==> src/rtl/rggen_bit_field_rwlk.sv <==
// Multi-channel lockable read-write bit field with a two-key unlock sequencer.
// Optional auto-relock idle timer is compiled in with RGGEN_RWLK_TIMEOUT_EN.
module rggen_bit_field_rwlk #(
    parameter int                          WIDTH         = 8,
    parameter int                          CHANNELS      = 2,
    parameter logic [CHANNELS*WIDTH-1:0]   INITIAL_VALUE = '0,
    parameter logic [WIDTH-1:0]            KEY0          = WIDTH'(8'hA5),
    parameter logic [WIDTH-1:0]            KEY1          = WIDTH'(8'h5A),
    parameter int                          TIMEOUT       = 16
) (
    input  logic                        i_clk,
    input  logic                        i_rst,
    input  logic                        i_bit_field_valid,
    input  logic [CHANNELS*WIDTH-1:0]   i_bit_field_read_mask,
    input  logic [CHANNELS*WIDTH-1:0]   i_bit_field_write_mask,
    input  logic [CHANNELS*WIDTH-1:0]   i_bit_field_write_data,
    output logic [CHANNELS*WIDTH-1:0]   o_bit_field_read_data,
    output logic [CHANNELS*WIDTH-1:0]   o_bit_field_value,
    input  logic                        i_key_valid,
    input  logic [WIDTH-1:0]            i_key_data,
    input  logic                        i_lock,
    output logic                        o_locked,
    output logic [1:0]                  o_state,
    output logic [CHANNELS*WIDTH-1:0]   o_value
);

    typedef enum logic [1:0] {
        LOCKED = 2'd0,
        ARMED  = 2'd1,
        OPEN   = 2'd2
    } state_e;

    state_e                      state_q, state_d;
    logic [CHANNELS*WIDTH-1:0]   value_q, value_d;
    logic                        writeAccept;
    logic                        timerExpired;
    logic                        unusedReadMask;

    // The read mask is part of the bus contract but has no effect on this field.
    assign unusedReadMask = ^i_bit_field_read_mask;

    // Writes qualify on the pre-edge state; a force-lock in the same cycle wins.
    assign writeAccept = i_bit_field_valid && (|i_bit_field_write_mask) &&
                         (state_q == OPEN) && !i_lock;

    always_ff @(posedge i_clk) begin
        if (i_rst) begin
            state_q <= LOCKED;
            value_q <= INITIAL_VALUE;
        end else begin
            state_q <= state_d;
            value_q <= value_d;
        end
    end

    always_comb begin
        state_d = state_q;
        if (i_lock) begin
            state_d = LOCKED;
        end else begin
            case (state_q)
                LOCKED: begin
                    if (i_key_valid && (i_key_data == KEY0)) begin
                        state_d = ARMED;
                    end
                end
                ARMED: begin
                    if (i_key_valid) begin
                        if (i_key_data == KEY1) begin
                            state_d = OPEN;
                        end else begin
                            state_d = LOCKED;
                        end
                    end
                end
                OPEN: begin
                    if (i_key_valid || timerExpired) begin
                        state_d = LOCKED;
                    end
                end
                default: state_d = LOCKED;
            endcase
        end
    end

    always_comb begin
        value_d = value_q;
        if (writeAccept) begin
            value_d = (i_bit_field_write_data & i_bit_field_write_mask) |
                      (value_q & ~i_bit_field_write_mask);
        end
    end

`ifdef RGGEN_RWLK_TIMEOUT_EN
    localparam int TIMER_WIDTH = $clog2(TIMEOUT + 1);

    logic [TIMER_WIDTH-1:0] timer_q, timer_d;

    // Reading 1 on an idle OPEN cycle means this is the last cycle of the window.
    assign timerExpired = (state_q == OPEN) && (timer_q == TIMER_WIDTH'(1)) && !writeAccept;

    always_comb begin
        timer_d = '0;
        if (state_d == OPEN) begin
            if ((state_q != OPEN) || writeAccept) begin
                timer_d = TIMER_WIDTH'(TIMEOUT);
            end else begin
                timer_d = timer_q - TIMER_WIDTH'(1);
            end
        end
    end

    always_ff @(posedge i_clk) begin
        if (i_rst) begin
            timer_q <= '0;
        end else begin
            timer_q <= timer_d;
        end
    end
`else
    localparam int unusedTimeout = TIMEOUT;

    assign timerExpired = 1'b0;
`endif

    always_comb begin
        o_locked              = (state_q != OPEN);
        o_state               = state_q;
        o_value               = value_q;
        o_bit_field_value     = value_q;
        o_bit_field_read_data = value_q;
    end

endmodule

==> config.mk <==
export PLATFORM = ihp-sg13g2
export DESIGN_NAME = rggen_bit_field_rwlk
export DESIGN_NICKNAME = d
export VERILOG_FILES = /design/src/rtl/rggen_bit_field_rwlk.sv
export SDC_FILE = /design/constraint.sdc
export NUM_CORES = 1
export LEC_CHECK = 0
export BUFFER_PORTS_ARGS = -buffer_cell sg13g2_buf_2
export CORE_MARGIN = 20
export CORE_UTILIZATION = 45
export DETAILED_ROUTE_END_ITERATION = 10
export PLACE_DENSITY = 0.88
export SLEW_MARGIN = 10
export SYNTH_ARGS = -nofsm -noshare
export SYNTH_HDL_FRONTEND = slang
export SYNTH_SLANG_ARGS = --single-unit
==> constraint.sdc <==
create_clock -name i_clk -period 2.1 [get_ports i_clk]
set_clock_uncertainty 0.2 [all_clocks]
set_input_delay 0.525 -clock i_clk [delete_from_list [all_inputs] [get_ports i_clk]]
set_output_delay 0.525 -clock i_clk [all_outputs]
set_load 0.05 [all_outputs]
Word-level counts from Yosys, hierarchy flattened
Cells that the tools add are included.

Register bits after elaboration: 18. Input port bits: 61. Output and inout port bits: 51.

Equality and inequality tests: 8. Muxes and demuxes: 5. Bitwise logic cells: 4. Reduce and logical (&&, ||, !) cells: 9.

Operator list (count): 16-bit bitwise AND (2); 16-bit inverter (1); 16-bit bitwise OR (1); 16-bit OR reduction (1); 8-bit by 7-bit equality test with 1-bit output (second input constant) (1); 8-bit equality test (second input constant) (1); 2-bit 2-to-1 mux (4); 2-bit != test (second input constant) (4); 2-bit case mux with 3 select lines (1); 1-bit logical AND (4); 3-bit AND reduction (1); 2-bit by 1-bit equality test with 1-bit output (second input constant) (1); 2-bit equality test (second input constant) (1); 2-bit zero test (1); 2-bit OR reduction (1); 1-bit zero test (1).

Logic depth before layout (Yosys ltp)
Gate-level depths: netlist of the first run.

Depth in word-level cells: 4. Mapped depth: 5. Gate-level depth less buffers: 3.

Least setup slack after synthesis of the first run
No wires, ideal clock.

Path kind: register -> output. From: reg state_q[0] (netlist: o_state[0]). To: out o_locked. Arrival time: 0.662 ns. Data required time: 1.375 ns. Setup slack: 0.713 ns. Cell stages (with the launch flop): 4. Path buffers: 2. Cells stage by stage: dfrbpq_1 -> nand2b_2 -> buf_8 -> buf_16.

Word-level cells in the longest chain between the ends: 1.

RTL lines: from (decl) (RTL line 33) `state_e state_q, state_d;`; from (signal assigned) (RTL line 51) `state_q <= state_d;`; 2-bit != test (RTL line 127) `o_locked = (state_q != OPEN);`; to (decl) (RTL line 22) `output logic o_locked,`.

Every way passes these cells.

Worst setup path after layout of the first run
Same ends and word-level chain as after synthesis.

==> flow_summary.yaml, run 1 <==
placed_design:
  io_buffer_count: 95
  place_ws_ns: 0.5836
  gp_congestion: 0.5501
  detailedPlacementHpwl_um: 4843
logic_synthesis:
  yosysWarningCount: 1
  most_repeated_cell_in_the_gate_level_netlist_after_synthesis: "sg13g2_buf_1"
  post_synth_inst_count: 158
  yosys.cell_types.count: 22
  synth_largest_area_cell: "sg13g2_dfrbpq_1"
  synthesis_stage_register_bit_count: 18
  synth_top_area_share: 0.3791
  syn-cell-area_um2: 2326
  synth_top_cells_by_count: "sg13g2_buf_1, sg13g2_nor2b_1, sg13g2_dfrbpq_1"
  synth_area_leaders: "sg13g2_dfrbpq_1, sg13g2_mux2_1, sg13g2_nor2b_1"
  synth-seq-area-share: 0.3791
  flip_flop_cell_with_the_highest_count_after_synthesis: "sg13g2_dfrbpq_1"
  syn_avg_cell_area_um2: 14.72
pwr:
  cellPowerDensity_nw_per_um2: 222.4
  design_power_total_mw: 0.6969
  irDropWorstVdd_mv: 1.896
  cellLeakagePower_nw: 123.0
global_routing:
  grt_first_pass_wirelength_um: 8085
  grt_pass1_vias: 1128
  global_route.usage.total: 0.06234
  grt_remaining_overflow: 0
  grt_antenna_before_repair: 0
  maximum_number_of_pins_on_one_net_before_global_route_repair: 9
floorplan:
  die_height_um: 111.9
  io-pin-count: 112
  dieArea_um2: 12520
  die_boundary_width_um: 111.9
  floorplan.initialDensity: 0.4780
  rows: 18
  floorplan.core_area_um2: 4866
  number_of_tapcells: 0
setup_path:
  critPathArrivalTime_ns: 0.71
  path_class: "reg -> out"
  critPathMaxFanout: 5
  timing.critical_path.required_ns: 1.37
  critPathLaunchType: "flop"
  critical_path.endpoint_type: "primary output"
timing:
  finalSetupViolations: 0
  timing_worst_slew_pin_value_ns: 0.2320
  fin_worst_hold_slack_ns: 0.1409
  pins_over_their_fanout_limit: 0
  totalNegativeSetupSlack_ns: 0
  max-slew-margin-rel: 0.9075
  finalWorstPathRequiredPeriod_ns: 1.432
  slew_violations: 0
  rsz0062_at_grt: "no"
  fmax_ghz: 0.6983
  fin_ws_ns: 0.6680
  total_count_of_hold_check_failures_in_the_final_report: 0
  final.period_utilization: 0.6819
routing:
  drt-vias-per-instance: 4.498
  drt_iter0_drc: 41
  total_number_of_vias: 1129
  detailedRoute.firstPassIterationCount: 4
  post_drt_antenna_nets: 0
  wl_um: 5630
  post_drt_wl_per_cell_um: 22.43
  remaining_drc_errors: 0
clock_tree:
  tritoncts.num_buffers: 5
  cts.sink_count: 18
  holdBufCountCts: 0
  clk_root_buffer_cell: "sg13g2_buf_4"
  worst_skew_pair.late_latency_ns: 0.19
  clkSlewWorstSetupHoldPaths_ns: 0.04
  cts_buffer_depth: 2
  post_cts_setup_buffer_count: 0
  cts_resized: 0
  tritoncts: "built"
  cts.htree.levels: 2
run:
  drv.max_cap_violation_count: 0
min_path:
  hp-class: "reg -> reg"
status:
  outcome: "complete, no violations"
layout:
  area_growth_syn_to_layout_pct: 34.71
  post_route_cells_drive_above_1_share: 0.4462
  finalNetCount: 312
  num_antenna_cells: 0
[metal layers]
metal	wire length [um]	global-route usage	up-vias
Metal5	0	0	-
Metal4	38	0	0
Metal3	2144	0.08082	8
Metal2	3448	0.1829	467
Metal1	-	-	654
[cell type report]
| type | count | area (um2) |
|---|---|---|
| timing repair buffer | 108 | 956.2 |
| tie | 18 | 130.6 |
| inverter | 17 | 92.53 |
| sequential | 18 | 881.8 |
| clock buffer | 5 | 72.58 |
| clock inverter | 2 | 10.89 |
| fill | 280 | 1733 |
| multi-input combinational | 83 | 988.8 |
[worst max-delay path, cell delays in order, from the launching register on]
cell             delay, ns
sg13g2_dfrbpq_1       0.21
sg13g2_nand2b_2       0.15
sg13g2_buf_2          0.16
[final timing paths]
kind / cells past startpoint / startpoint / slack (ns) / to
max: 2 / o_state[0] / 0.67 / o_locked
min reg2reg: 2 / o_state[0] / 0.14 / o_state[0]
max reg2reg: 4 / o_state[0] / 0.91 / o_bit_field_read_data[2]
min: 2 / o_state[0] / 0.14 / o_state[0]
[kinds of logic after synthesis]
kind of cell | synth area share
compound gates | 0.009360
buf+inv | 0.1927
flops | 0.3791
mux | 0.1248
other cells | 0.003120
simple gates | 0.2910
[report_power, final]
| part | total [mW] | internal [mW] | switching, mW |
|---|---|---|---|
| Combinational | 0.0616 | 0.0340 | 0.0275 |
| Sequential | 0.463 | 0.463 | 0.00000826 |
| Clock | 0.173 | 0.0903 | 0.0823 |
[layout by cell type (no fill, tap or decap), drive strengths merged, types with 2 or more instances in the layout]
cell / n
nand4: 2
mux2: 16
inv: 19
tiehi: 18
nor2: 2
nand2: 2
nand2b: 4
buf: 113
nor3: 18
nor2b: 32
nor4: 2
dfrbpq: 18
[per-stage QoR]
stage	std cells	utilization	area, um2
3_3_place_gp	244	0.6268	3050
2_1_floorplan	175	-	2449
6_report	251	0.6439	3133
4_1_cts	251	0.6439	3133
5_1_grt	251	0.6439	3133
3_5_place_dp	244	0.6268	3050
[registers in the layout, summed over array words and instances, names as in the netlist]
register	cells
o_bit_field_read_data	16
o_state	2
Power figures use the tool's default switching activity.
==> run 2, diff against run 1 <==
Settings changed: CORE_UTILIZATION 45 to 42, PLACE_DENSITY 0.88 to 0.83.
Clock period 2.1 ns to 1.4 ns, I/O delays scaled along.
==> run 2 against run 1 <==
Compared with the run above: combinational power grew 52%; critical endpoint unchanged; clock power grew 45%; sequential share of layout area shrank 0.097 points; global-route usage shrank 0.14 points.
==> flow_summary.yaml, run 2 (same netlist as run 1, synthesis figures left out) <==
floorplan:
  number_of_tapcells: 0
  floorplan.initialDensity: 0.4625
  die_height_um: 114.4
  die_boundary_width_um: 114.4
  io-pin-count: 112
  rows: 18
  floorplan.core_area_um2: 5030
  dieArea_um2: 13090
clock_tree:
  holdBufCountCts: 0
  tritoncts: "built"
  post_cts_setup_buffer_count: 0
  cts.htree.levels: 2
  clkSlewWorstSetupHoldPaths_ns: 0.04
  cts.sink_count: 18
  tritoncts.num_buffers: 5
  clk_root_buffer_cell: "sg13g2_buf_4"
  cts_resized: 0
  worst_skew_pair.late_latency_ns: 0.19
  cts_buffer_depth: 2
setup_path:
  critPathArrivalTime_ns: 0.78
  r2r.worst_path.cells: 4
  critical_path.endpoint_type: "primary output"
  cp-startpoint: "o_state[0]"
  path_class: "reg -> out"
  critPathLaunchType: "flop"
  timing.critical_path.required_ns: 0.85
  regToRegStartpoint: "o_state[0]"
  critPathMaxFanout: 7
  rrSetupSlack_ns: 0.19
  worst_r2r_endpoint: "o_bit_field_read_data[6]"
routing:
  remaining_drc_errors: 0
  drt-metal2-wl_um: 3370
  post_drt_wl_per_cell_um: 22.45
  total_number_of_vias: 1091
  metal3_wirelength_um: 2168
  drt-vias-per-instance: 4.382
  metal4WireLength_um: 52
  drt_iter0_drc: 37
  post_drt_antenna_nets: 0
  wl_um: 5591
  detailedRoute.firstPassIterationCount: 4
pwr:
  internal_power_mw: 0.8823
  comb_power_share: 0.090
  irDropWorstVdd_mv: 2.659
  design_power_total_mw: 1.039
  p_sw_frac: 0.1509
  sequentialPowerShare: 0.668
  total_switching_power_mw: 0.1568
  cellPowerDensity_nw_per_um2: 330.5
  share_clk_of_total_power: 0.241
  cellLeakagePower_nw: 135.4
placed_design:
  io_buffer_count: 95
  placed_area_um2: 3061
  gp_congestion: 0.5614
  detailedPlacementHpwl_um: 4875
  place_ws_ns: 0.07082
  place.detailed.instances: 242
min_path:
  worstHoldPathCells: 2
  hold_path_startpoint: "o_state[0]"
  hp-class: "reg -> reg"
  hold_path_end: "o_state[0]"
timing:
  pins_over_their_fanout_limit: 0
  totalNegativeSetupSlack_ns: 0
  slew_violations: 0
  timing_worst_slew_pin_value_ns: 0.1553
  fin_ws_ns: 0.06786
  finalWorstPathRequiredPeriod_ns: 1.332
  rsz0062_at_grt: "no"
  fmax_ghz: 0.7507
  total_count_of_hold_check_failures_in_the_final_report: 0
  final.period_utilization: 0.9515
  finalSetupViolations: 0
  fin_worst_hold_slack_ns: 0.1437
  max-slew-margin-rel: 0.9381
layout:
  layout.core_utilization: 0.6252
  finalNetCount: 310
  mostFrequentLayoutCell: "sg13g2_buf_2"
  final_cells: 249
  most-common-layout-cells: "sg13g2_buf_2, sg13g2_nor2b_1, sg13g2_inv_1"
  post_route_cells_drive_above_1_share: 0.4699
  num_antenna_cells: 0
  final_area_um2: 3144
  area_growth_syn_to_layout_pct: 35.18
  largest_reg_flops: 16
global_routing:
  grt_first_pass_wirelength_um: 8208
  grt_antenna_before_repair: 0
  grt_pass1_vias: 1165
  maximum_number_of_pins_on_one_net_before_global_route_repair: 9
  grt_remaining_overflow: 0
  global_route.usage.total: 0.06092
status:
  outcome: "complete, no violations"
run:
  drv.max_cap_violation_count: 0
-- run 2: area by class of cell --
type | instances | area (um2)
clock inverters | 2 | 10.89
flip-flops and latches | 18 | 881.8
repair buffers | 106 | 967.1
tie cells | 18 | 130.6
fillers | 281 | 1885
clock buffers | 5 | 72.58
multi-input cells | 83 | 988.8
inverters | 17 | 92.53
-- run 2: worst max-delay path by stage --
| stage | slack, ns | to | depth (start not counted) |
|---|---|---|---|
| floorplan | 0.18 | o_bit_field_read_data[15] | 5 |
| global placement | 0.08 | o_bit_field_read_data[14] | 5 |
| detailed placement | 0.07 | o_bit_field_read_data[11] | 5 |
| CTS | 0.05 | o_locked | 2 |
| global route | 0.008 | o_locked | 2 |
| finish | 0.07 | o_locked | 2 |
-- run 2: power by group through the flow --
stage | Sequential, mW | Clock, mW | Combinational (mW)
2_1_floorplan | 0.702 | 0 | 0.0435
3_3_place_gp | 0.702 | 0 | 0.0914
3_5_place_dp | 0.702 | 0 | 0.0932
4_1_cts | 0.694 | 0.265 | 0.0936
5_1_grt | 0.693 | 0.283 | 0.104
6_report | 0.694 | 0.251 | 0.0938
-- run 2: critical path: stages, from the launching register on --
cell and delay, ns:
sg13g2_dfrbpq_1 0.21, sg13g2_nand2b_2 0.20, sg13g2_buf_2 0.18
-- run 2: layer usage --
| layer | track usage | share of wire |
|---|---|---|
| Metal2 | 0.1692 | 0.60 |
| Metal3 | 0.08512 | 0.39 |
| Metal4 | 0 | 0.0093 |
| Metal5 | 0 | 0 |
==> run 3, diff against run 2 <==
Settings changed: CORE_UTILIZATION 42 to 45, PLACE_DENSITY 0.83 to 0.88.
Clock period 1.4 ns to 1.65 ns, I/O delays scaled along.
==> run 3 against run 2 <==
Compared with the run above: clock power is 15% lower; die area decreased by 4.4%; design area shrank 0.52%; register-to-register slack improved by 0.24 ns; critical path type unchanged; largest cell class unchanged; critical path depth did not move; largest power group unchanged; non-clock buffer count is 1 higher; worst setup slack better by 0.24 ns; worst hold slack improved by 0.0073 ns.
==> flow_summary.yaml, run 3 (same netlist as run 1, synthesis figures left out) <==
placed_design:
  io_buffer_count: 95
  gp_congestion: 0.5512
  detailedPlacementHpwl_um: 4909
  place_ws_ns: 0.2288
timing:
  slew_violations: 0
  final.period_utilization: 0.8150
  max-slew-margin-rel: 0.9037
  fin_ws_ns: 0.3053
  totalNegativeSetupSlack_ns: 0
  fmax_ghz: 0.7436
  rsz0062_at_grt: "no"
  total_count_of_hold_check_failures_in_the_final_report: 0
  pins_over_their_fanout_limit: 0
  timing_worst_slew_pin_value_ns: 0.2415
  finalSetupViolations: 0
  finalWorstPathRequiredPeriod_ns: 1.345
layout:
  num_antenna_cells: 0
  finalNetCount: 311
  post_route_cells_drive_above_1_share: 0.4520
  fill_cells: 282
  most-common-layout-cells: "sg13g2_buf_2, sg13g2_nor2b_1, sg13g2_inv_1"
  mostFrequentLayoutCell: "sg13g2_buf_2"
  layout.core_utilization: 0.6428
  largest_reg_flops: 16
  area_growth_syn_to_layout_pct: 34.48
global_routing:
  global_route.usage.total: 0.06393
  grt_util_metal4: 0
  groute.layer.metal3.usage: 0.08459
  groute.layer.metal2.usage: 0.1852
  maximum_number_of_pins_on_one_net_before_global_route_repair: 9
  grt_pass1_vias: 1186
  grt_antenna_before_repair: 0
  grt_first_pass_wirelength_um: 8337
  grt_remaining_overflow: 0
  global_route.peak_usage_layer: "Metal2"
routing:
  wl_um: 5651
  drt_iter0_drc: 54
  detailedRoute.firstPassIterationCount: 4
  post_drt_antenna_nets: 0
  post_drt_wl_per_cell_um: 22.60
  total_number_of_vias: 1121
  drt-vias-per-instance: 4.484
  remaining_drc_errors: 0
setup_path:
  critPathArrivalTime_ns: 0.73
  regToRegStartpoint: "o_state[0]"
  rrSetupSlack_ns: 0.43
  timing.critical_path.required_ns: 1.04
  critPathLaunchType: "flop"
  critical_path.endpoint_type: "primary output"
  worst_r2r_endpoint: "o_bit_field_read_data[5]"
  path_class: "reg -> out"
  critPathMaxFanout: 5
  r2r.worst_path.cells: 4
pwr:
  irDropWorstVdd_mv: 2.494
  internal_power_mw: 0.7471
  total_switching_power_mw: 0.1344
  comb_power_share: 0.089
  cellLeakagePower_nw: 121.8
  cellPowerDensity_nw_per_um2: 281.9
  share_clk_of_total_power: 0.243
  p_sw_frac: 0.1525
  sequentialPowerShare: 0.668
clock_tree:
  cts.sink_count: 18
  cts_buffer_depth: 2
  tritoncts: "built"
  tritoncts.num_buffers: 5
  clkSlewWorstSetupHoldPaths_ns: 0.04
  holdBufCountCts: 0
  worst_skew_pair.late_latency_ns: 0.19
  cts.htree.levels: 2
  cts_resized: 0
  post_cts_setup_buffer_count: 0
  clk_root_buffer_cell: "sg13g2_buf_4"
floorplan:
  io-pin-count: 112
  dieArea_um2: 12520
  floorplan.initialDensity: 0.4780
  floorplan.core_area_um2: 4866
  rows: 18
  number_of_tapcells: 0
  die_boundary_width_um: 111.9
  die_height_um: 111.9
status:
  outcome: "complete, no violations"
min_path:
  hp-class: "reg -> reg"
  worstHoldPathCells: 2
  hold_path_startpoint: "o_state[0]"
  hold_path_end: "o_state[0]"
run:
  drv.max_cap_violation_count: 0
[run 3: power groups by stage]
stage,sequential (mW),combinational [mW],clock [mW]
6_report,0.589,0.0787,0.214
5_1_grt,0.588,0.0876,0.240
4_1_cts,0.589,0.0786,0.222
3_5_place_dp,0.596,0.0784,0
3_3_place_gp,0.596,0.0765,0
2_1_floorplan,0.596,0.0369,0
[run 3: worst max-delay path, stage by stage (launching register included)]
cell             delay (ns)
sg13g2_dfrbpq_1        0.22
sg13g2_nand2b_2        0.16
sg13g2_buf_2           0.16
[run 3: area by class of cell]
class	instances	area [um2]	area share
tie cells	18	130.6	0.04176
inverters	17	92.53	0.02958
multi-input cells	83	988.8	0.3161
flip-flops and latches	18	881.8	0.2819
repair buffers	107	950.7	0.3039
clock inverters	2	10.89	0.003480
clock buffers	5	72.58	0.02320
[run 3: worst max-delay path by stage]
stage | start | end | slack [ns] | cells after the start
6_report | o_state[0] | o_locked | 0.31 | 2
4_1_cts | o_state[0] | o_locked | 0.29 | 2
5_1_grt | o_state[0] | o_locked | 0.23 | 2
3_3_place_gp | i_lock | o_bit_field_read_data[5] | 0.25 | 5
2_1_floorplan | o_state[0] | o_locked | 0.38 | 3
3_5_place_dp | i_lock | o_bit_field_read_data[8] | 0.23 | 5
[run 3: per-layer routing]
| metal | up-vias | routed length, um |
|---|---|---|
| Metal1 | 648 | - |
| Metal2 | 469 | 3526 |
| Metal3 | 4 | 2110 |
| Metal4 | 0 | 14 |
| Metal5 | - | 0 |
[run 3: through the flow]
| step | total power, mW | std cells | hold slack (ns) | cell area [um2] |
|---|---|---|---|---|
| after detailed placement | 0.6744 | 243 | 0.1445 | 3045 |
| final | 0.8817 | 250 | 0.1510 | 3128 |
| after CTS | 0.8896 | 250 | 0.1571 | 3128 |
| after floorplan | 0.6330 | 175 | 0.2504 | 2449 |
| after global placement | 0.6725 | 243 | 0.1319 | 3045 |
| after global routing | 0.9156 | 250 | 0.1915 | 3128 |
